This design was run with modified .lib files in place of the original ASAP7 PDK's. Gate delays, capacitances and power were changed (see the excerpt below), so these are not the results of the original ASAP7. The PDK's .lef, .gds and wire RC files are unchanged.

==> config.mk <==
export PLATFORM = asap7
export DESIGN_NAME = level_sequencer_flat
export DESIGN_NICKNAME = d
export VERILOG_FILES = /design/src/rtl/level_sequencer_if.sv /design/src/rtl/level_sequencer.sv /design/src/flat_wrapper.sv
export SDC_FILE = /design/constraint.sdc
export NUM_CORES = 1
export LEC_CHECK = 0
export BUFFER_PORTS_ARGS = -buffer_cell BUFx3_ASAP7_75t_R
export CORE_ASPECT_RATIO = 0.5
export CORE_MARGIN = 0.5
export CORE_UTILIZATION = 60
export CORNER = TC
export CTS_BUF_LIST = BUFx16f_ASAP7_75t_R
export CTS_CLUSTER_SIZE = 14
export DETAILED_ROUTE_END_ITERATION = 8
export HOLD_SLACK_MARGIN = 5.0
export PLACE_DENSITY = 0.84
export SLEW_MARGIN = 20
export SYNTH_ARGS = -nofsm -noshare
export SYNTH_HDL_FRONTEND = slang
export SYNTH_SLANG_ARGS = --single-unit
export TC_NLDM_LIB_FILES = /design/modified/asap7sc7p5t_AO_RVT_TT_nldm_211120.lib /design/modified/asap7sc7p5t_INVBUF_RVT_TT_nldm_220122.lib /design/modified/asap7sc7p5t_OA_RVT_TT_nldm_211120.lib /design/modified/asap7sc7p5t_SIMPLE_RVT_TT_nldm_211120.lib /design/modified/asap7sc7p5t_SEQ_RVT_TT_nldm_220123.lib
export TNS_END_PERCENT = 30
==> constraint.sdc <==
# times in ps, capacitances in fF
create_clock -name clk -period 390 [get_ports clk]
set_clock_uncertainty 20 [all_clocks]
set_input_delay 78 -clock clk [delete_from_list [all_inputs] [get_ports clk]]
set_output_delay 78 -clock clk [all_outputs]
set_load 0.5 [all_outputs]
==> src/rtl/level_sequencer_if.sv <==
// Event and HUD/map signals between Bumpy's tile logic and the level sequencer.
// master drives the tile events; slave is the sequencer that answers with level/gate/lives.
interface level_sequencer_if;
    logic       startOfFrame;
    logic       start_key;
    logic       land_regu;
    logic       hit_spike;
    logic       fell_out;
    logic       on_gate_tile;
    logic [2:0] lvl;
    logic       next_lvl;
    logic       gate;
    logic       respawn;
    logic [1:0] lives;
    logic       game_over;
    logic       win;
    logic [2:0] state_dbg;

    modport master (
        output startOfFrame, start_key, land_regu, hit_spike, fell_out, on_gate_tile,
        input  lvl, next_lvl, gate, respawn, lives, game_over, win, state_dbg
    );

    modport slave (
        input  startOfFrame, start_key, land_regu, hit_spike, fell_out, on_gate_tile,
        output lvl, next_lvl, gate, respawn, lives, game_over, win, state_dbg
    );
endinterface

==> src/rtl/level_sequencer.sv <==
// Game-flow FSM for the tile map: loads levels, opens the gate after enough landings,
// and handles deaths, level completion, win and game over. All outputs are registered.
//  state      | meaning
//  IDLE(0)    | waiting for start_key
//  LOAD(1)    | one-cycle map reload, next_lvl/respawn high
//  PLAY(2)    | counting REGU landings, gate closed
//  GATE_OPEN  | gate shown, waiting for Bumpy to enter it
//  LVL_DONE   | level cleared, holding DONE_FRAMES frames
//  DYING      | death animation, holding DEATH_FRAMES frames
//  GAME_OVER  | no lives left, waits for start_key
//  WIN(7)     | last level cleared, waits for start_key
module level_sequencer #(
    parameter int NUM_LEVELS       = 2,
    parameter int LANDINGS_TO_OPEN = 5,
    parameter int START_LIVES      = 3,
    parameter int DONE_FRAMES      = 60,
    parameter int DEATH_FRAMES     = 45
) (
    input  logic               clk,
    input  logic               resetN,
    level_sequencer_if.slave   bus
);

    localparam int FRAME_MAX = (DONE_FRAMES > DEATH_FRAMES) ? DONE_FRAMES : DEATH_FRAMES;
    localparam int FW        = $clog2(FRAME_MAX + 1);
    localparam int LW        = $clog2(LANDINGS_TO_OPEN + 1);

    typedef enum logic [2:0] {
        S_IDLE      = 3'd0,
        S_LOAD      = 3'd1,
        S_PLAY      = 3'd2,
        S_GATE_OPEN = 3'd3,
        S_LVL_DONE  = 3'd4,
        S_DYING     = 3'd5,
        S_GAME_OVER = 3'd6,
        S_WIN       = 3'd7
    } state_t;

    state_t          r_state;
    logic [2:0]      r_lvl;
    logic            r_next_lvl;
    logic            r_gate;
    logic            r_respawn;
    logic [1:0]      r_lives;
    logic            r_game_over;
    logic            r_win;
    logic [LW-1:0]   r_land_cnt;
    logic [FW-1:0]   r_frame_cnt;

    logic            w_death;
    logic [FW-1:0]   w_frame_nxt;

    // A death needs a life to spend, so lives can never wrap below zero.
    assign w_death     = (bus.hit_spike | bus.fell_out) & (r_lives != 2'd0);
    assign w_frame_nxt = r_frame_cnt + 1'b1;

    always_ff @(posedge clk) begin
        if (!resetN) begin
            r_state     <= S_IDLE;
            r_lvl       <= 3'd0;
            r_next_lvl  <= 1'b0;
            r_gate      <= 1'b0;
            r_respawn   <= 1'b0;
            r_lives     <= 2'(START_LIVES);
            r_game_over <= 1'b0;
            r_win       <= 1'b0;
            r_land_cnt  <= '0;
            r_frame_cnt <= '0;
        end else begin
            r_next_lvl <= 1'b0;
            r_respawn  <= 1'b0;
            case (r_state)
                S_IDLE, S_GAME_OVER, S_WIN: begin
                    if (bus.start_key) begin
                        r_state     <= S_LOAD;
                        r_lvl       <= 3'd0;
                        r_lives     <= 2'(START_LIVES);
                        r_gate      <= 1'b0;
                        r_game_over <= 1'b0;
                        r_win       <= 1'b0;
                        r_next_lvl  <= 1'b1;
                        r_respawn   <= 1'b1;
                    end
                end
                S_LOAD: begin
                    r_state    <= S_PLAY;
                    r_land_cnt <= '0;
                    r_gate     <= 1'b0;
                end
                S_PLAY, S_GATE_OPEN: begin
                    if (w_death) begin
                        r_state     <= S_DYING;
                        r_frame_cnt <= '0;
                        r_lives     <= r_lives - 2'd1;
                    end else if (r_state == S_PLAY) begin
                        if (bus.land_regu && (r_land_cnt != LW'(LANDINGS_TO_OPEN))) begin
                            r_land_cnt <= r_land_cnt + 1'b1;
                            if (r_land_cnt == LW'(LANDINGS_TO_OPEN - 1)) begin
                                r_state <= S_GATE_OPEN;
                                r_gate  <= 1'b1;
                            end
                        end
                    end else if (bus.on_gate_tile) begin
                        r_state     <= S_LVL_DONE;
                        r_frame_cnt <= '0;
                    end
                end
                S_LVL_DONE: begin
                    if (bus.startOfFrame) begin
                        r_frame_cnt <= w_frame_nxt;
                        if (w_frame_nxt == FW'(DONE_FRAMES)) begin
                            if (r_lvl == 3'(NUM_LEVELS - 1)) begin
                                r_state <= S_WIN;
                                r_win   <= 1'b1;
                            end else begin
                                r_state    <= S_LOAD;
                                r_lvl      <= r_lvl + 3'd1;
                                r_next_lvl <= 1'b1;
                                r_respawn  <= 1'b1;
                            end
                        end
                    end
                end
                S_DYING: begin
                    if (bus.startOfFrame) begin
                        r_frame_cnt <= w_frame_nxt;
                        if (w_frame_nxt == FW'(DEATH_FRAMES)) begin
                            if (r_lives == 2'd0) begin
                                r_state     <= S_GAME_OVER;
                                r_game_over <= 1'b1;
                            end else begin
                                r_state   <= r_gate ? S_GATE_OPEN : S_PLAY;
                                r_respawn <= 1'b1;
                            end
                        end
                    end
                end
                default: r_state <= S_IDLE;
            endcase
        end
    end

    assign bus.lvl       = r_lvl;
    assign bus.next_lvl  = r_next_lvl;
    assign bus.gate      = r_gate;
    assign bus.respawn   = r_respawn;
    assign bus.lives     = r_lives;
    assign bus.game_over = r_game_over;
    assign bus.win       = r_win;
    assign bus.state_dbg = r_state;

endmodule

==> src/flat_wrapper.sv <==
// flat-port wrapper written by rule: the top's interface ports become plain ports
module level_sequencer_flat 
#(
    parameter int NUM_LEVELS       = 2,
    parameter int LANDINGS_TO_OPEN = 5,
    parameter int START_LIVES      = 3,
    parameter int DONE_FRAMES      = 60,
    parameter int DEATH_FRAMES     = 45
)
  (clk, resetN, bus_startOfFrame, bus_start_key, bus_land_regu, bus_hit_spike, bus_fell_out, bus_on_gate_tile, bus_lvl, bus_next_lvl, bus_gate, bus_respawn, bus_lives, bus_game_over, bus_win, bus_state_dbg);
  level_sequencer_if bus_i ();
  input  logic clk;
  input  logic resetN;
  input wire logic [$bits(bus_i.startOfFrame)-1:0] bus_startOfFrame;
  input wire logic [$bits(bus_i.start_key)-1:0] bus_start_key;
  input wire logic [$bits(bus_i.land_regu)-1:0] bus_land_regu;
  input wire logic [$bits(bus_i.hit_spike)-1:0] bus_hit_spike;
  input wire logic [$bits(bus_i.fell_out)-1:0] bus_fell_out;
  input wire logic [$bits(bus_i.on_gate_tile)-1:0] bus_on_gate_tile;
  output wire logic [$bits(bus_i.lvl)-1:0] bus_lvl;
  output wire logic [$bits(bus_i.next_lvl)-1:0] bus_next_lvl;
  output wire logic [$bits(bus_i.gate)-1:0] bus_gate;
  output wire logic [$bits(bus_i.respawn)-1:0] bus_respawn;
  output wire logic [$bits(bus_i.lives)-1:0] bus_lives;
  output wire logic [$bits(bus_i.game_over)-1:0] bus_game_over;
  output wire logic [$bits(bus_i.win)-1:0] bus_win;
  output wire logic [$bits(bus_i.state_dbg)-1:0] bus_state_dbg;
  assign bus_i.startOfFrame = bus_startOfFrame;
  assign bus_i.start_key = bus_start_key;
  assign bus_i.land_regu = bus_land_regu;
  assign bus_i.hit_spike = bus_hit_spike;
  assign bus_i.fell_out = bus_fell_out;
  assign bus_i.on_gate_tile = bus_on_gate_tile;
  assign bus_lvl = bus_i.lvl;
  assign bus_next_lvl = bus_i.next_lvl;
  assign bus_gate = bus_i.gate;
  assign bus_respawn = bus_i.respawn;
  assign bus_lives = bus_i.lives;
  assign bus_game_over = bus_i.game_over;
  assign bus_win = bus_i.win;
  assign bus_state_dbg = bus_i.state_dbg;
  level_sequencer #(.NUM_LEVELS(NUM_LEVELS), .LANDINGS_TO_OPEN(LANDINGS_TO_OPEN), .START_LIVES(START_LIVES), .DONE_FRAMES(DONE_FRAMES), .DEATH_FRAMES(DEATH_FRAMES)) u_core (.clk(clk), .resetN(resetN), .bus(bus_i));
endmodule
==> asap7_excerpts/config.mk <==
# Some lines of asap7/config.mk
# A value set with ?= is a default, which the design's own settings replace.
export DONT_USE_CELLS          = *x1p*_ASAP7* *xp*_ASAP7*
export DONT_USE_CELLS          += SDF* ICG*
export IO_PLACER_H             ?= M4
export IO_PLACER_V             ?= M5
export PLACE_DENSITY ?= 0.60
export MIN_ROUTING_LAYER       ?= M2
export MIN_CLK_ROUTING_LAYER   ?= M4
export MAX_ROUTING_LAYER       ?= M7
==> asap7_excerpts/tech.lef <==
# Some lines of asap7/lef/asap7_tech_1x_201209.lef
LAYER M2
  TYPE ROUTING ;
  DIRECTION HORIZONTAL ;
  WIDTH 0.018 ;
  PITCH 0.045 0.036 ;
END M2
LAYER M3
  TYPE ROUTING ;
  DIRECTION VERTICAL ;
  PITCH 0.036 ;
  WIDTH 0.018 ;
END M3
LAYER M4
  TYPE ROUTING ;
  DIRECTION HORIZONTAL ;
  PITCH 0.048 ;
  WIDTH 0.024 ;
END M4
LAYER M5
  TYPE ROUTING ;
  DIRECTION VERTICAL ;
  PITCH 0.048 ;
  WIDTH 0.024 ;
END M5
LAYER M6
  TYPE ROUTING ;
  DIRECTION HORIZONTAL ;
  PITCH 0.064 ;
  WIDTH 0.032 ;
END M6
LAYER M7
  TYPE ROUTING ;
  DIRECTION VERTICAL ;
  PITCH 0.064 ;
  WIDTH 0.032 ;
  TYPE ROUTING ;
  DIRECTION VERTICAL ;
END M7
# Some lines of asap7/lef/asap7sc7p5t_28_R_1x_220121a.lef
SITE asap7sc7p5t
  CLASS CORE ;
  SIZE 0.054 BY 0.270 ;
END asap7sc7p5t
==> asap7_excerpts/setRC.tcl <==
# Some lines of asap7/setRC.tcl
# kohm/um and fF/um, for estimates until the routed wires are extracted.
set_layer_rc -layer M2 -resistance 4.62311E-02 -capacitance 1.84542E-01
set_layer_rc -layer M3 -resistance 3.63251E-02 -capacitance 1.53955E-01
set_layer_rc -layer M4 -resistance 2.03083E-02 -capacitance 1.89434E-01
set_layer_rc -layer M5 -resistance 1.93005E-02 -capacitance 1.71593E-01
set_layer_rc -layer M6 -resistance 1.18619E-02 -capacitance 1.76146E-01
set_layer_rc -layer M7 -resistance 1.25311E-02 -capacitance 1.47030E-01
set_wire_rc -signal -resistance 3.23151E-02 -capacitance 1.73323E-01
set_wire_rc -clock -resistance 5.13971E-02 -capacitance 1.44549E-01
==> asap7_excerpts/modified/cells.lib <==
/* modified .lib: these are not the original PDK's values */
/* Excerpt of the modified library that the flow read. Cells: for some kinds of gate, the type with
   the most total area after synthesis of the first run. It also covers part of the worst setup path
   after synthesis of the first run. Delay tables are given for some arcs of that path, cut to the
   rows and columns near its slews and loads. Where several tables fit an arc's edges, the slowest
   sets its delay; tables that set no delay on this path are left out. Further tables are examples,
   with their first few index points only. Units and nominal conditions, the same in each file, are
   given once. Other cells, attributes and tables are omitted. */
/* /design/modified/asap7sc7p5t_AO_RVT_TT_nldm_211120.lib (modified) */
library (asap7sc7p5t_AO_RVT_TT_nldm_211120) {
  delay_model : table_lookup;
  capacitive_load_unit (1,ff);
  leakage_power_unit : "1pW";
  time_unit : "1ps";
  voltage_unit : "1V";
  nom_voltage : 0.7;
  lu_table_template (delay_template_7x7_x1) {
    variable_1 : input_net_transition;
    variable_2 : total_output_net_capacitance;
  }
  cell (AO21x1_ASAP7_75t_R) {
    area : 0.08748;
    leakage_power () {
      value : 294.839;
    }
    pin (Y) {
      direction : output;
      function : "(A1 * A2) + (B)";
      timing () {
        related_pin : "A1";
        timing_sense : positive_unate;
        timing_type : combinational;
        cell_rise (delay_template_7x7_x1) {
          index_1 ("5, 10, 20");
          index_2 ("0.72, 1.44, 2.88");
          values ( \
            "9.25568, 11.0723, 14.3734", \
            "9.87068, 11.6865, 14.9845", \
            "11.0004, 12.8181, 16.1228" \
          );
        }
      }
    }
    pin (A1) {
      direction : input;
      capacitance : 0.561585;
      rise_capacitance : 0.561585;
      fall_capacitance : 0.552954;
    }
    pin (A2) {
      direction : input;
      capacitance : 0.57572;
      rise_capacitance : 0.57572;
      fall_capacitance : 0.575306;
    }
    pin (B) {
      direction : input;
      capacitance : 0.576444;
      rise_capacitance : 0.570155;
      fall_capacitance : 0.576444;
    }
  }
}
/* /design/modified/asap7sc7p5t_INVBUF_RVT_TT_nldm_220122.lib (modified) */
library (asap7sc7p5t_INVBUF_RVT_TT_nldm_211120) {
  lu_table_template (delay_template_7x7_x1) {
    variable_1 : input_net_transition;
    variable_2 : total_output_net_capacitance;
  }
  cell (BUFx2_ASAP7_75t_R) {
    area : 0.0729;
    leakage_power () {
      value : 321.965;
    }
    pin (Y) {
      direction : output;
      function : "A";
      timing () {
        related_pin : "A";
        timing_sense : positive_unate;
        timing_type : combinational;
        cell_rise (delay_template_7x7_x1) {
          index_1 ("5, 10, 20");
          index_2 ("1.44, 2.88, 5.76");
          values ( \
            "14.0541, 16.8057, 21.764", \
            "15.5293, 18.2231, 23.2723", \
            "18.2103, 20.9223, 25.8588" \
          );
        }
      }
    }
    pin (A) {
      direction : input;
      capacitance : 0.65182;
      rise_capacitance : 0.65182;
      fall_capacitance : 0.651761;
    }
  }
  cell (INVx1_ASAP7_75t_R) {
    area : 0.04374;
    leakage_power () {
      value : 123.804;
    }
    pin (Y) {
      direction : output;
      function : "!A";
      timing () {
        related_pin : "A";
        timing_sense : negative_unate;
        timing_type : combinational;
        cell_rise (delay_template_7x7_x1) {
          index_1 ("5, 10");
          index_2 ("0.72, 1.44");
          values ( \
            "6.83808, 9.74284", \
            "8.61237, 11.4997" \
          );
        }
      }
    }
    pin (A) {
      direction : input;
      capacitance : 0.712917;
      rise_capacitance : 0.712917;
      fall_capacitance : 0.712594;
    }
  }
}
/* /design/modified/asap7sc7p5t_OA_RVT_TT_nldm_211120.lib (modified) */
library (asap7sc7p5t_OA_RVT_TT_nldm_211120) {
  lu_table_template (delay_template_7x7_x1) {
    variable_1 : input_net_transition;
    variable_2 : total_output_net_capacitance;
  }
  power_lut_template (power_template_7x7_x1) {
    variable_1 : input_transition_time;
    variable_2 : total_output_net_capacitance;
  }
  cell (OA211x2_ASAP7_75t_R) {
    area : 0.11664;
    leakage_power () {
      value : 302.632;
    }
    pin (Y) {
      direction : output;
      function : "(A1 * B * C) + (A2 * B * C)";
      timing () {
        related_pin : "C";
        timing_sense : positive_unate;
        timing_type : combinational;
        when : "(A1 * A2 * B)";
        cell_fall (delay_template_7x7_x1) {
          index_1 ("10, 20");
          index_2 ("1.44, 2.88");
          values ( \
            "39.8073, 44.0082", \
            "43.3671, 47.5634" \
          );
        }
      }
      internal_power () {
        related_pin : "C";
        when : "(!A1 * A2 * B)";
        rise_power (power_template_7x7_x1) {
          index_1 ("5, 10, 20");
          index_2 ("1.44, 2.88");
          values ( \
            "0.215292, 0.222364", \
            "0.213037, 0.220268", \
            "0.211431, 0.218108" \
          );
        }
      }
    }
    pin (A1) {
      direction : input;
      capacitance : 0.551544;
      rise_capacitance : 0.545929;
      fall_capacitance : 0.551544;
    }
    pin (A2) {
      direction : input;
      capacitance : 0.584106;
      rise_capacitance : 0.583816;
      fall_capacitance : 0.584106;
    }
    pin (B) {
      direction : input;
      capacitance : 0.445008;
      rise_capacitance : 0.445008;
      fall_capacitance : 0.43793;
    }
    pin (C) {
      direction : input;
      capacitance : 0.457033;
      rise_capacitance : 0.457033;
      fall_capacitance : 0.447317;
    }
  }
}
/* /design/modified/asap7sc7p5t_SIMPLE_RVT_TT_nldm_211120.lib (modified) */
library (asap7sc7p5t_SIMPLE_RVT_TT_nldm_211120) {
  lu_table_template (delay_template_7x7_x1) {
    variable_1 : input_net_transition;
    variable_2 : total_output_net_capacitance;
  }
  power_lut_template (power_template_7x7_x1) {
    variable_1 : input_transition_time;
    variable_2 : total_output_net_capacitance;
  }
  cell (AND3x1_ASAP7_75t_R) {
    area : 0.08748;
    leakage_power () {
      value : 230.74;
    }
    pin (Y) {
      direction : output;
      function : "(A * B * C)";
      timing () {
        related_pin : "A";
        timing_sense : positive_unate;
        timing_type : combinational;
        cell_rise (delay_template_7x7_x1) {
          index_1 ("5, 10, 20");
          index_2 ("0.72, 1.44");
          values ( \
            "13.1419, 15.4114", \
            "13.9194, 16.2172", \
            "15.6391, 17.8708" \
          );
        }
      }
      internal_power () {
        related_pin : "C";
        rise_power (power_template_7x7_x1) {
          index_1 ("5, 10, 20");
          index_2 ("0.72, 1.44");
          values ( \
            "0.0769198, 0.0802752", \
            "0.0743904, 0.077592", \
            "0.0706614, 0.0735662" \
          );
        }
      }
    }
    pin (A) {
      direction : input;
      capacitance : 0.748989;
      rise_capacitance : 0.74816;
      fall_capacitance : 0.748989;
    }
    pin (B) {
      direction : input;
      capacitance : 0.702329;
      rise_capacitance : 0.702329;
      fall_capacitance : 0.687198;
    }
    pin (C) {
      direction : input;
      capacitance : 0.701408;
      rise_capacitance : 0.701408;
      fall_capacitance : 0.684882;
    }
  }
  cell (NAND2x1_ASAP7_75t_R) {
    area : 0.08748;
    leakage_power () {
      value : 151.451;
    }
    pin (Y) {
      direction : output;
      function : "(!A) + (!B)";
      timing () {
        related_pin : "A";
        timing_sense : negative_unate;
        timing_type : combinational;
        cell_rise (delay_template_7x7_x1) {
          index_1 ("5, 10, 20");
          index_2 ("0.72, 1.44, 2.88");
          values ( \
            "10.3771, 13.3413, 19.1228", \
            "12.0925, 15.154, 20.9162", \
            "15.7507, 18.7545, 24.5881" \
          );
        }
      }
    }
    pin (A) {
      direction : input;
      capacitance : 0.930772;
      rise_capacitance : 0.930772;
      fall_capacitance : 0.896733;
    }
    pin (B) {
      direction : input;
      capacitance : 0.930911;
      rise_capacitance : 0.929512;
      fall_capacitance : 0.930911;
    }
  }
  cell (NOR2x1_ASAP7_75t_R) {
    area : 0.08748;
    leakage_power () {
      value : 132.942;
    }
    pin (Y) {
      direction : output;
      function : "(!A * !B)";
      timing () {
        related_pin : "A";
        timing_sense : negative_unate;
        timing_type : combinational;
        cell_rise (delay_template_7x7_x1) {
          index_1 ("5, 10, 20");
          index_2 ("1.44, 2.88");
          values ( \
            "10.759, 15.6791", \
            "12.1172, 17.0628", \
            "14.526, 19.4982" \
          );
        }
      }
      timing () {
        related_pin : "B";
        timing_sense : negative_unate;
        timing_type : combinational;
        cell_fall (delay_template_7x7_x1) {
          index_1 ("20, 40");
          index_2 ("0.72, 1.44, 2.88");
          values ( \
            "10.1634, 12.9057, 17.2843", \
            "13.2921, 17.0297, 22.7977" \
          );
        }
      }
    }
    pin (A) {
      direction : input;
      capacitance : 1.07146;
      rise_capacitance : 1.03121;
      fall_capacitance : 1.07146;
    }
    pin (B) {
      direction : input;
      capacitance : 1.08838;
      rise_capacitance : 1.08838;
      fall_capacitance : 1.08574;
    }
  }
  cell (OR3x1_ASAP7_75t_R) {
    area : 0.08748;
    leakage_power () {
      value : 140.277;
    }
    pin (Y) {
      direction : output;
      function : "(A) + (B) + (C)";
    }
    pin (A) {
      direction : input;
      capacitance : 0.733471;
      rise_capacitance : 0.733471;
      fall_capacitance : 0.730871;
    }
    pin (B) {
      direction : input;
      capacitance : 0.685797;
      rise_capacitance : 0.671761;
      fall_capacitance : 0.685797;
    }
    pin (C) {
      direction : input;
      capacitance : 0.686152;
      rise_capacitance : 0.670807;
      fall_capacitance : 0.686152;
    }
  }
  cell (OR4x1_ASAP7_75t_R) {
    area : 0.10206;
    pin (Y) {
      direction : output;
      function : "(A) + (B) + (C) + (D)";
      timing () {
        related_pin : "B";
        timing_sense : positive_unate;
        timing_type : combinational;
        cell_fall (delay_template_7x7_x1) {
          index_1 ("10, 20");
          index_2 ("0.72, 1.44");
          values ( \
            "25.1022, 27.9981", \
            "26.6508, 29.539" \
          );
        }
      }
    }
    pin (A) {
      direction : input;
      capacitance : 0.739257;
      rise_capacitance : 0.739257;
      fall_capacitance : 0.734698;
    }
    pin (B) {
      direction : input;
      capacitance : 0.6843;
      rise_capacitance : 0.670932;
      fall_capacitance : 0.6843;
    }
    pin (C) {
      direction : input;
      capacitance : 0.679243;
      rise_capacitance : 0.665916;
      fall_capacitance : 0.679243;
    }
    pin (D) {
      direction : input;
      capacitance : 0.703368;
      rise_capacitance : 0.687942;
      fall_capacitance : 0.703368;
    }
  }
}
/* /design/modified/asap7sc7p5t_SEQ_RVT_TT_nldm_220123.lib (modified) */
library (asap7sc7p5t_SEQ_RVT_TT_nldm_220123) {
  lu_table_template (delay_template_7x7) {
    variable_1 : input_net_transition;
    variable_2 : total_output_net_capacitance;
  }
  power_lut_template (passive_power_template_7x1) {
    variable_1 : input_transition_time;
  }
  cell (DFFHQNx1_ASAP7_75t_R) {
    area : 0.2916;
    leakage_power () {
      value : 294.063;
    }
    pin (QN) {
      direction : output;
      function : "IQN";
      timing () {
        related_pin : "CLK";
        timing_sense : non_unate;
        timing_type : rising_edge;
        cell_rise (delay_template_7x7) {
          index_1 ("5, 10, 20");
          index_2 ("0.72, 1.44, 2.88");
          values ( \
            "33.7576, 37.2661, 42.9803", \
            "35.0001, 38.5126, 44.228", \
            "37.3461, 40.8596, 46.5744" \
          );
        }
      }
    }
    pin (CLK) {
      direction : input;
      capacitance : 0.469989;
      rise_capacitance : 0.469722;
      fall_capacitance : 0.469989;
      internal_power () {
        when : "(!D * !QN)";
        fall_power (passive_power_template_7x1) {
          index_1 ("5, 10");
          values ( \
            "0.682866, 0.678782" \
          );
        }
      }
    }
    pin (D) {
      direction : input;
      capacitance : 0.553234;
      rise_capacitance : 0.553234;
      fall_capacitance : 0.550149;
    }
    ff (IQN,IQNN) {
      clocked_on : "CLK";
      next_state : "!D";
    }
  }
}
(results with the modified .lib)
Word-level counts from Yosys, hierarchy flattened
Cells that the tools add are included.

$add $sub $neg: 4. Eq/ne operators: 31. Mux-type cells: 54. Bitwise gates (word level): 2. Reduce and logical (&&, ||, !) cells: 21.

Operators with widths (number): 3-bit 2-to-1 mux (19); 6-bit 2-to-1 mux (4); 1-bit 2-to-1 mux (19); 2-bit by 1-bit inequality test with 1-bit output (second input constant) (9); 3-bit == test (second input constant) (5); 3-bit one-hot mux with 5 select lines (1); 5-bit AND reduction (3); 6-bit == test (second input constant) (2); 3-bit one-hot mux with 2 select lines (2); 6-bit one-hot mux with 2 select lines (1); 2-bit nonzero test (6); 2-bit inequality test (second input constant) (5); 4-bit by 3-bit inequality test with 1-bit output (second input constant) (2); 4-bit AND reduction (2); 8-bit AND reduction (1); 3-bit by 1-bit adder with 3-bit output (second input constant) (2); 6-bit by 1-bit adder with 6-bit output (second input constant) (1); 3-bit by 1-bit == test with 1-bit output (second input constant) (2); 3-bit by 2-bit == test with 1-bit output (second input constant) (2); 3-bit by 2-bit inequality test with 1-bit output (second input constant) (2); 1-bit one-hot mux with 2 select lines (3); 1-bit one-hot mux with 3 select lines (2); 6-bit AND reduction (1); 2-bit 2-to-1 mux (2); other kinds (13) (14).

Bits in registers: 22. Word-level logic and storage cells: 122.

Depth between registers and ports, before layout
Gate-level depths: netlist of the first run.

Depth after elaboration: 6. Gate-level depth with buffers: 7. Depth with buffers taken out: 5.

Worst setup path before layout of the first run
No wires, ideal clock.

Path type: input port to flip-flop. From: in bus_hit_spike. To: reg u_core.r_state[1] (netlist: u_core.bus.state_dbg[1]). Data arrival time: 219.0 ps. Data required time: 365.4 ps. Path slack: 146.5 ps. Stages: 5. Path buffers: 0. Cells stage by stage: NOR2x1 NOR2x1 OR4x1 OA211x2 OA221x2.

Longest elaborated chain between the ends: 4. Elaborated cells between the ends (all ways): 8. Classes of those cells: 3 x eq/ne; 2 x mux; 2 x bitwise; 1 x reduce/logical.

RTL lines: start, declared (line flat_wrapper.sv:17) `input wire logic [$bits(bus_i.hit_spike)-1:0] bus_hit_spike;`; 1-bit OR * (line level_sequencer.sv:54) `assign w_death = (bus.hit_spike | bus.fell_out) & (r_lives != 2'd0);`; 1-bit bitwise AND * (line level_sequencer.sv:54); 4-bit by 3-bit inequality test with 1-bit output (no source line), or another cell as far along; 8-bit AND reduction (no source line) or 3-bit one-hot mux with 5 select lines (tied branches); end signal, assigned (line level_sequencer.sv:132) `r_state <= r_gate ? S_GATE_OPEN : S_PLAY;`; end, declared (line level_sequencer.sv:39) `state_t r_state;`.

Every way passes the cells marked *; elsewhere a longest branch is shown, timed or not. A chain may end at the register's enable or synchronous reset.

Worst setup path in the final report of the first run
From: reg u_core.r_state[1] (netlist: u_core.bus.state_dbg[1]). To: reg u_core.r_state[1] (netlist: u_core.bus.state_dbg[1]).

Longest elaborated chain between the ends: 4. Elaborated cells between the ends (all ways): 22. Classes of those cells: 15 x eq/ne; 3 x mux; 4 x reduce/logical.

RTL lines: 3-bit by 2-bit == test with 1-bit output, or another cell as far along (line level_sequencer.sv:72) `case (r_state)`; 2-bit OR reduction, or another cell as far along (line level_sequencer.sv:72); 4-bit by 3-bit inequality test with 1-bit output (no source line), or another cell as far along; 8-bit AND reduction (no source line) or 3-bit one-hot mux with 5 select lines (tied branches).

Several ways; a longest one is shown, not always the timed one.

Use of the excerpt's cells after synthesis of the first run
Cells by type: DFFHQNx1 (number 22, area of all instances 6.415 µm²); OA211x2 (number 12, area of all instances 1.400 µm²); AND3x1 (number 13, area of all instances 1.137 µm²); INVx1 (number 25, area of all instances 1.094 µm²); AO21x1 (number 9, area of all instances 0.787 µm²); NAND2x1 (number 9, area of all instances 0.787 µm²); OR3x1 (number 9, area of all instances 0.787 µm²); NOR2x1 (number 7, area of all instances 0.612 µm²); BUFx2 (number 4, area of all instances 0.292 µm²); OR4x1 (number 2, area of all instances 0.204 µm²); other types (23) (number 64, area of all instances 7.509 µm²); all cells (number 176, area of all instances 21.024 µm²).

Slew, load and delay along the worst setup path after synthesis of the first run
No wires, ideal clock.

Path type: input port to flip-flop. Arrival at the input port: 78.0 ps.

Arcs: NOR2x1 (pins A -> Y, edges fall -> rise, input slew 0.0 ps, output load 2.39 fF, arc delay 12.6 ps); NOR2x1 (pins B -> Y, edges rise -> fall, input slew 21.7 ps, output load 2.07 fF, arc delay 15.2 ps); OR4x1 (pins B -> Y, edges fall -> fall, input slew 17.4 ps, output load 1.38 fF, arc delay 28.9 ps); OA211x2 (pins C -> Y, edges fall -> fall, input slew 13.3 ps, output load 2.71 fF, arc delay 44.7 ps); OA221x2 (pins A2 -> Y, edges fall -> fall, input slew 20.5 ps, output load 0.55 fF, arc delay 39.5 ps).

Data arrival time: 219.0 ps. Data required time: 365.4 ps. Path slack: 146.5 ps.

(results with the modified .lib)
==> impl_metrics.py, run 1 <==
metrics = {
    "cts": {
        "clockBufferDepth": 2,
        "clock_latency_ps": 31,
        "ctsHoldBuffers": 0,
        "cts_resized": 0,
        "cts_root_buf": "BUFx16f",
        "path_clk_slew_ps": 10,
        "cts_setup_buffers": 0,
        "cts-buffers-inserted": 3,
        "cts_tree": "done",
        "cts_sinks": 22,
        "htreeDepth": 1,
    },
    "power_and_ir_drop": {
        "power_per_cell_area_nw_per_um2": 14900,
        "switchingPower_mw": 0.128,
        "switching_share": 0.358,
        "power.leakage_nw": 44.0,
        "intPower_mw": 0.229,
        "p_clk_frac": 0.244,
        "peakVddDrop_mv": 4.82,
        "seq_power_share": 0.346,
        "p_total_mw": 0.357,
        "combPwrFrac": 0.410,
    },
    "outcome": {
        "outcome": "finished, final reports clean",
    },
    "synth": {
        "yosysWarnings": 1,
        "synth-simple-area-share": 0.309,
        "avgSynthCellArea_um2": 0.119,
        "synthArstFlopShare": 0,
        "netlist_area_um2": 21.0,
        "synthDistinctLibCells": 33,
        "synth_comb_area_leader": "simple AND/OR/NAND/NOR gates",
        "synth_top_flop_cell": "DFFHQNx1",
        "synthAdderAreaFrac": 0,
        "yosys.area.top_type": "DFFHQNx1",
        "yosysSeqAreaShare": 0.305,
        "synth-xor-area-share": 0,
        "synth_nets": 184,
        "synth_common_cells": "INVx1, DFFHQNx1, AND3x1, OA21x2, OA211x2",
        "yosysTopAreaCellShare": 0.305,
        "ys_ff_latch": 22,
        "synth_cells": 176,
        "synth.area.top_cells": "DFFHQNx1, OA211x2, OA21x2",
        "synth.most_common_cell": "INVx1",
        "synth_compound_area_frac": 0.288,
    },
    "cells_and_area": {
        "fill_cells": 191,
        "drive_gt1_frac": 0.363,
        "diodes": 0,
        "finalNonFillerCells": 223,
        "syn_to_final_growth_pct": 13.7,
        "nets": 202,
    },
    "global_routing": {
        "busiest_layer": "M2",
        "grt_pass1_vias": 1485,
        "grtUsageTotal": 0.101,
        "use_m2": 0.253,
        "grt_start_max_net_pins": 23,
        "gr-total-overflow": 0,
        "grt_first_pass_wirelength_um": 637,
        "grtUsagem4": 0.0374,
        "m3_usage": 0.183,
    },
    "place": {
        "place_inst": 219,
        "portBuffers": 20,
        "dp_hpwl_um": 285,
        "gp_congestion": 0.547,
    },
    "timing": {
        "slew_violations": 0,
        "finalSetupViolations": 0,
        "period_share": 0.736,
        "fin_setup_tns_ps": 0,
        "rsz0062_at_grt": "no",
        "tightest_slew_ps": 108,
        "finalHoldViolCount": 0,
        "relSlewSlack": 0.662,
        "finalCriticalPeriod_ps": 287,
        "fmax_mhz": 3480,
    },
    "setup_path": {
        "required_ps": 397,
        "reg2reg_slack_ps": 103,
        "r2r_cells": 5,
        "worstSetupEndpointType": "flop",
        "crit_arrival_ps": 294,
        "path_class": "reg2reg",
        "crit_fanout": 13,
        "crit_path_start_kind": "flop",
    },
    "drt": {
        "drc": 0,
        "wire_per_inst_um": 1.74,
        "routed_wirelength_um": 388,
        "dr_total_vias": 1711,
        "drtIter0Drc": 13,
        "antenna_left": 0,
        "firstDrtPassIters": 4,
        "vias_per_cell": 7.67,
    },
    "floorplanning": {
        "fp.dieW_um": 9.37,
        "ioPinCount": 21,
        "die_area_um2": 48.6,
        "die_h_um": 5.19,
        "rows": 15,
        "core_um2": 33.7,
        "start_util": 0.624,
    },
    "hold_path": {
        "min_path_type": "reg2reg",
        "holdPathStages": 2,
    },
    "flow_run": {
        "cap_violations": 0,
    },
}
## placed cells by master (no fill, tap or decap), types with 3 or more instances in the layout
cell / n
INVx1: 25
DFFHQNx1: 22
BUFx3: 20
OA21x2: 13
AND3x1: 13
OA211x2: 12
AND4x1: 11
NAND2x1: 9
AO21x1: 9
OR3x1: 9
NOR2x1: 7
AND2x2: 7
OR2x2: 6
OAI21x1: 4
BUFx16f: 3
## power groups by stage
stage / combinational, mW / sequential [mW] / clock (mW)
after floorplan: 0.148 / 0.111 / 0
after global placement: 0.143 / 0.124 / 0
after detailed placement: 0.144 / 0.125 / 0
after CTS: 0.146 / 0.123 / 0.0877
after global routing: 0.152 / 0.124 / 0.0893
final: 0.146 / 0.123 / 0.0872
## metal layers
| layer | wire length, um | part of all wire |
|---|---|---|
| M6 | 0 | 0 |
| M4 | 52 | 0.13 |
| M5 | 8 | 0.021 |
| M2 | 150 | 0.39 |
| M7 | 0 | 0 |
| M3 | 176 | 0.45 |
## layout make-up
cell class | instances | area, um2 | area share
Timing Repair Buffer | 20 | 1.75 | 0.0732
Clock inverter | 1 | 0.0729 | 0.00305
Clock buffer | 3 | 0.962 | 0.0403
Multi-Input combinational cell | 120 | 12.6 | 0.525
Inverter | 27 | 1.27 | 0.0531
Tap cell | 30 | 0.875 | 0.0366
Sequential cell | 22 | 6.42 | 0.268
## cells by family after synthesis
group	Yosys count
and+or+nand+nor	69
DFF	22
buffers and inverters	34
AOI/OAI and AO/OA	51
## flip-flops by register name, summed over array words and instances, names as in the netlist
name	count
u_core.r_frame_cnt	6
u_core.bus.lvl	3
u_core.bus.state_dbg	3
u_core.r_land_cnt	3
u_core.bus.lives	2
u_core.bus.game_over	1
u_core.bus.gate	1
u_core.bus.next_lvl	1
u_core.bus.respawn	1
u_core.bus.win	1
## metrics by stage
step / setup WS (ps) / cell area (um2) / utilization / hold WS, ps
2_1_floorplan: 146 / 21.0 / - / 33.1
3_3_place_gp: 110 / 22.9 / 0.679 / 35.1
3_5_place_dp: 106 / 22.9 / 0.679 / 35.6
4_1_cts: 104 / 23.9 / 0.710 / 35.8
5_1_grt: 94.7 / 23.9 / 0.710 / 37.3
6_report: 103 / 23.9 / 0.710 / 36.1
## worst max-delay path, stage by stage (launching register included)
cell	delay, ps
DFFHQNx1	69
INVx5	26
NAND2x1	42
OR4x1	39
OA211x2	46
OA221x2	40
## path summary, 6_finish.rpt
kind | from | to
setup / recovery | u_core.bus.state_dbg[1] | u_core.bus.state_dbg[1]
hold / removal | u_core.r_land_cnt[2] | u_core.r_land_cnt[2]
setup reg to reg | u_core.bus.state_dbg[1] | u_core.bus.state_dbg[1]
hold reg to reg | u_core.r_land_cnt[2] | u_core.r_land_cnt[2]
Power figures use the tool's default switching activity.
==> run 2, diff against run 1 <==
--- a/config.mk
+++ b/config.mk
@@ -8,13 +8,13 @@
 export BUFFER_PORTS_ARGS = -buffer_cell BUFx3_ASAP7_75t_R
 export CORE_ASPECT_RATIO = 0.5
 export CORE_MARGIN = 0.5
-export CORE_UTILIZATION = 60
+export CORE_UTILIZATION = 58
 export CORNER = TC
 export CTS_BUF_LIST = BUFx16f_ASAP7_75t_R
 export CTS_CLUSTER_SIZE = 14
 export DETAILED_ROUTE_END_ITERATION = 8
 export HOLD_SLACK_MARGIN = 5.0
-export PLACE_DENSITY = 0.84
+export PLACE_DENSITY = 0.81
 export SLEW_MARGIN = 20
 export SYNTH_ARGS = -nofsm -noshare
 export SYNTH_HDL_FRONTEND = slang
==> constraint.sdc (replaced) <==
# times in ps, capacitances in fF
create_clock -name clk -period 300 [get_ports clk]
set_clock_uncertainty 20 [all_clocks]
set_input_delay 60 -clock clk [delete_from_list [all_inputs] [get_ports clk]]
set_output_delay 60 -clock clk [all_outputs]
set_load 0.5 [all_outputs]
(results with the modified .lib)
==> run 2 against run 1 <==
  * Die area up 2.9%
  * Sequential power increased by 24%
  * Cell count rose by 1.3%
  * Clock-buffer cell count is the same
  * Non-clock buffer count grew 3
  * Critical path depth is the same
  * Largest cell class unchanged
  * Wire length increased by 4.4%
  * Register-to-register slack got worse by 64 ps
  * Via count is 0.94% lower
  * Worst setup slack got worse by 64 ps
  * Highest routed layer unchanged
==> impl_metrics.py, run 2 (synthesis gave the netlist of run 1 again) <==
metrics = {
    "setup_path": {
        "crit_fanout": 10,
        "crit_arrival_ps": 269,
        "worstSetupEndpointType": "flop",
        "required_ps": 307,
        "path_class": "reg2reg",
        "crit_path_start": "u_core.bus.state_dbg[1]",
        "crit_path_start_kind": "flop",
        "timing.rr.start": "u_core.bus.state_dbg[1]",
    },
    "cells_and_area": {
        "fill_cells": 195,
        "drive_gt1_frac": 0.367,
        "nets": 205,
        "final_util": 0.707,
        "syn_to_final_growth_pct": 14.8,
        "final_cell_mix": "INVx1, BUFx3, DFFHQNx1, OA21x2, AND3x1",
        "largest_register_ffs": 6,
        "regMostFlops": "u_core.r_frame_cnt",
        "final_common_cell": "INVx1",
        "diodes": 0,
    },
    "timing": {
        "tightest_slew_ps": 89.1,
        "fin_setup_tns_ps": 0,
        "fin_ws_ps": 38.4,
        "period_share": 0.872,
        "rsz0062_at_grt": "no",
        "slew_violations": 0,
        "finalCriticalPeriod_ps": 262,
        "relSlewSlack": 0.722,
        "finalSetupViolations": 0,
        "fmax_mhz": 3820,
        "finalHoldViolCount": 0,
    },
    "cts": {
        "cts_sinks": 22,
        "clockBufferDepth": 2,
        "cts_resized": 0,
        "path_clk_slew_ps": 9,
        "cts_setup_buffers": 0,
        "cts_root_buf": "BUFx16f",
        "clock_latency_ps": 31,
        "cts-buffers-inserted": 3,
        "ctsHoldBuffers": 0,
        "htreeDepth": 1,
        "cts_tree": "done",
    },
    "drt": {
        "routed_wirelength_um": 405,
        "drtIter0Drc": 25,
        "wire_per_inst_um": 1.79,
        "drc": 0,
        "wl_m3_um": 179,
        "vias_per_cell": 7.50,
        "antenna_left": 0,
        "dr_total_vias": 1695,
        "wl_m4_um": 51,
        "firstDrtPassIters": 4,
        "wl_m2_um": 167,
    },
    "place": {
        "gp_congestion": 0.546,
        "dp_slack_ps": 41.3,
        "dp_hpwl_um": 301,
        "portBuffers": 20,
    },
    "floorplanning": {
        "core_um2": 34.1,
        "ioPinCount": 21,
        "rows": 15,
        "fp.dieW_um": 9.51,
        "die_area_um2": 50.0,
        "die_h_um": 5.26,
        "start_util": 0.616,
    },
    "hold_path": {
        "hold_start": "u_core.bus.lvl[1]",
        "min_path_type": "reg2reg",
    },
    "power_and_ir_drop": {
        "combPwrFrac": 0.438,
        "peakVddDrop_mv": 5.34,
        "seq_power_share": 0.325,
        "intPower_mw": 0.304,
        "p_clk_frac": 0.237,
        "power.leakage_nw": 45.0,
        "power_per_cell_area_nw_per_um2": 19500,
        "switching_share": 0.356,
        "switchingPower_mw": 0.168,
    },
    "outcome": {
        "outcome": "finished, final reports clean",
    },
    "global_routing": {
        "grt_pass1_vias": 1600,
        "grt_first_pass_wirelength_um": 671,
        "gr-total-overflow": 0,
        "grtUsageTotal": 0.105,
        "grt_start_max_net_pins": 23,
    },
    "flow_run": {
        "cap_violations": 0,
    },
}
[run 2: per-stage QoR]
stage	hold slack (ps)	cell area [um2]	std cells	power, mW
2_1_floorplan	33.1	21.0	176	0.336
4_1_cts	35.8	24.1	226	0.471
3_3_place_gp	34.9	23.1	222	0.358
6_report	35.9	24.1	226	0.472
5_1_grt	37.7	24.1	226	0.483
3_5_place_dp	35.6	23.1	222	0.359
[run 2: final cells by class]
type / instances / area, um2 / area share
Timing Repair Buffer: 23 / 2.01 / 0.0834
Sequential cell: 22 / 6.42 / 0.266
Clock inverter: 1 / 0.0437 / 0.00181
Multi-Input combinational cell: 120 / 12.6 / 0.520
Tap cell: 30 / 0.875 / 0.0363
Clock buffer: 3 / 0.962 / 0.0399
Inverter: 27 / 1.27 / 0.0526
[run 2: power by group through the flow]
stage	clock network (mW)	logic, mW	registers [mW]
floorplan	0	0.192	0.144
global placement	0	0.203	0.155
detailed placement	0	0.204	0.155
CTS	0.112	0.206	0.153
global route	0.114	0.215	0.154
finish	0.112	0.206	0.153
[run 2: critical path: stages, from the launching register on]
cell	delay, ps
DFFHQNx1	74
NAND2x2	22
OR2x2	23
OA21x2	32
OA211x2	47
OA221x2	40
[run 2: worst paths after layout]
path         depth (start not counted)                 endpoint  slack [ps]
max                                  5  u_core.bus.state_dbg[1]          38
min                                  2        u_core.bus.lvl[1]          36
max reg2reg                          5  u_core.bus.state_dbg[1]          38
min reg2reg                          2        u_core.bus.lvl[1]          36
[run 2: layer usage]
| layer | global-route usage | vias to the layer above | share of wire |
|---|---|---|---|
| M1 | - | 671 | - |
| M2 | 0.260 | 890 | 0.41 |
| M3 | 0.194 | 118 | 0.44 |
| M4 | 0.0398 | 16 | 0.13 |
| M5 | 0.0197 | 0 | 0.017 |
| M6 | 0 | 0 | 0 |
| M7 | 0 | - | 0 |
==> run 3, diff against run 2 <==
--- a/config.mk
+++ b/config.mk
@@ -6,15 +6,15 @@
 export NUM_CORES = 1
 export LEC_CHECK = 0
 export BUFFER_PORTS_ARGS = -buffer_cell BUFx3_ASAP7_75t_R
-export CORE_ASPECT_RATIO = 0.5
+export CORE_ASPECT_RATIO = 1.4
 export CORE_MARGIN = 0.5
-export CORE_UTILIZATION = 58
+export CORE_UTILIZATION = 52
 export CORNER = TC
 export CTS_BUF_LIST = BUFx16f_ASAP7_75t_R
 export CTS_CLUSTER_SIZE = 14
 export DETAILED_ROUTE_END_ITERATION = 8
 export HOLD_SLACK_MARGIN = 5.0
-export PLACE_DENSITY = 0.81
+export PLACE_DENSITY = 0.77
 export SLEW_MARGIN = 20
 export SYNTH_ARGS = -nofsm -noshare
 export SYNTH_HDL_FRONTEND = slang
==> constraint.sdc (replaced) <==
# times in ps, capacitances in fF
create_clock -name clk -period 210 [get_ports clk]
set_clock_uncertainty 20 [all_clocks]
set_input_delay 42 -clock clk [delete_from_list [all_inputs] [get_ports clk]]
set_output_delay 42 -clock clk [all_outputs]
set_load 0.5 [all_outputs]
(results with the modified .lib)
==> run 3 against run 2 <==
  * The run now ends with negative setup slack unresolved
  * Worst setup slack lost 52 ps
  * Non-clock buffer count up 43
  * Cell count increased by 30%
  * Global-route usage rose by 1.3 points
  * Die area up 8.6%
  * Largest cell class unchanged
  * Largest power group unchanged
==> impl_metrics.py, run 3 (synthesis gave the netlist of run 1 again) <==
metrics = {
    "cts": {
        "clock_latency_ps": 31,
        "cts_root_buf": "BUFx16f",
        "cts-buffers-inserted": 3,
        "htreeDepth": 1,
        "path_clk_slew_ps": 10,
        "ctsHoldBuffers": 0,
        "clockBufferDepth": 2,
        "cts_sinks": 22,
        "cts_tree": "done",
    },
    "cells_and_area": {
        "final_common_cell": "BUFx3",
        "diodes": 0,
        "fill_cells": 202,
        "final_util": 0.749,
        "finalNonFillerCells": 293,
        "syn_to_final_growth_pct": 37.5,
        "nets": 248,
        "drive_gt1_frac": 0.490,
        "final_cell_mix": "BUFx3, INVx1, DFFHQNx1, OA21x2, AND3x1",
        "regMostFlops": "u_core.r_frame_cnt",
        "multi_input_area_um2": 12.6,
        "largest_register_ffs": 6,
        "regArea_um2": 6.43,
    },
    "timing": {
        "fin_ws_ps": -13.6,
        "relSlewSlack": 0.878,
        "tightest_slew_ps": 39.0,
        "finalHoldViolCount": 0,
        "finalCriticalPeriod_ps": 224,
        "finalSetupViolations": 9,
        "slew_violations": 0,
        "rsz0062_at_grt": "yes",
        "period_share": 1.06,
        "fmax_mhz": 4470,
    },
    "place": {
        "portBuffers": 20,
        "place_inst": 284,
        "dp_slack_ps": -10.4,
        "dp_hpwl_um": 365,
        "gp_congestion": 0.509,
    },
    "hold_path": {
        "min_path_type": "in2reg",
    },
    "floorplanning": {
        "die_area_um2": 54.3,
        "start_util": 0.545,
        "fp.dieW_um": 6.37,
        "rows": 27,
        "ioPinCount": 21,
        "core_um2": 38.6,
        "die_h_um": 8.52,
    },
    "drt": {
        "wire_per_inst_um": 1.69,
        "dr_total_vias": 1890,
        "antenna_left": 0,
        "drc": 0,
        "drtIter0Drc": 57,
        "firstDrtPassIters": 2,
        "routed_wirelength_um": 495,
        "vias_per_cell": 6.45,
    },
    "setup_path": {
        "crit_fanout": 4,
        "crit_path_start_kind": "flop",
        "worstSetupEndpointType": "flop",
        "crit_arrival_ps": 230,
        "path_class": "reg2reg",
        "required_ps": 217,
    },
    "power_and_ir_drop": {
        "power_per_cell_area_nw_per_um2": 27700,
        "p_total_mw": 0.801,
        "peakVddDrop_mv": 13.4,
        "power.leakage_nw": 63.1,
    },
    "global_routing": {
        "grt_start_max_net_pins": 13,
        "gr-total-overflow": 0,
        "grt_pass1_vias": 1824,
        "grtUsageTotal": 0.118,
        "grt_first_pass_wirelength_um": 808,
    },
    "flow_run": {
        "cap_violations": 0,
    },
    "outcome": {
        "violations": "negative setup slack",
        "outcome": "complete, but fails checks",
    },
}
run 3: per-stage QoR:
stage / TNS (ps) / hold WS (ps) / cell area (um2)
3_3_place_gp: -50.7 / 36.1 / 27.3
3_5_place_dp: -75.9 / 36.9 / 27.3
5_1_grt: -78.1 / 13.5 / 28.9
6_report: -42.9 / 12.1 / 28.9
4_1_cts: -32.5 / 12.8 / 28.5
2_1_floorplan: -39.0 / 33.1 / 21.0
run 3: cell type report:
class,count,area share
clock buffer,3,0.0333
tap,54,0.0545
sequential,22,0.223
timing repair buffer,66,0.208
inverter,27,0.0439
multi-input combinational,120,0.436
clock inverter,1,0.00151
run 3: repair_timing:
item                                   CTS  global route
pin swaps                                9             0
setup buffers                            3             2
endpoints found under the hold margin    0             0
setup endpoints to repair               11            11
gates resized for setup                  1             3
run 3: where the power goes:
group | total [mW] | internal, mW | switching (mW) | leakage, nW
Sequential | 0.201 | 0.186 | 0.0149 | 6.26
Combinational | 0.441 | 0.234 | 0.207 | 53.2
Clock | 0.160 | 0.109 | 0.0509 | 3.68
Total | 0.801 | 0.528 | 0.273 | 63.1
run 3: worst max-delay path, cell delays in order, from the launching register on:
cell      delay (ps)
DFFHQNx1          39
BUFx3             23
INVx5             10
NAND2x1           14
OR4x1             30
OA211x2           44
OA221x2           38
run 3: routing by layer:
layer  global-route usage  vias up  wire length, um
M7                      0        -                0
M6                      0        0                0
M5                 0.0267        0                9
M4                 0.0152       11               32
M3                  0.288       92              292
M2                  0.230     1030              161
M1                      -      757                -
run 3: path summary, 6_finish.rpt:
| check | start | slack (ps) | cells past startpoint | end |
|---|---|---|---|---|
| setup / recovery | u_core.bus.state_dbg[1] | -14 | 6 | u_core.bus.state_dbg[1] |
| hold / removal | resetN | 12 | 2 | u_core.bus.lives[0] |
| setup reg to reg | u_core.bus.state_dbg[1] | -14 | 6 | u_core.bus.state_dbg[1] |
| hold reg to reg | u_core.bus.lvl[0] | 35 | 2 | u_core.bus.lvl[1] |
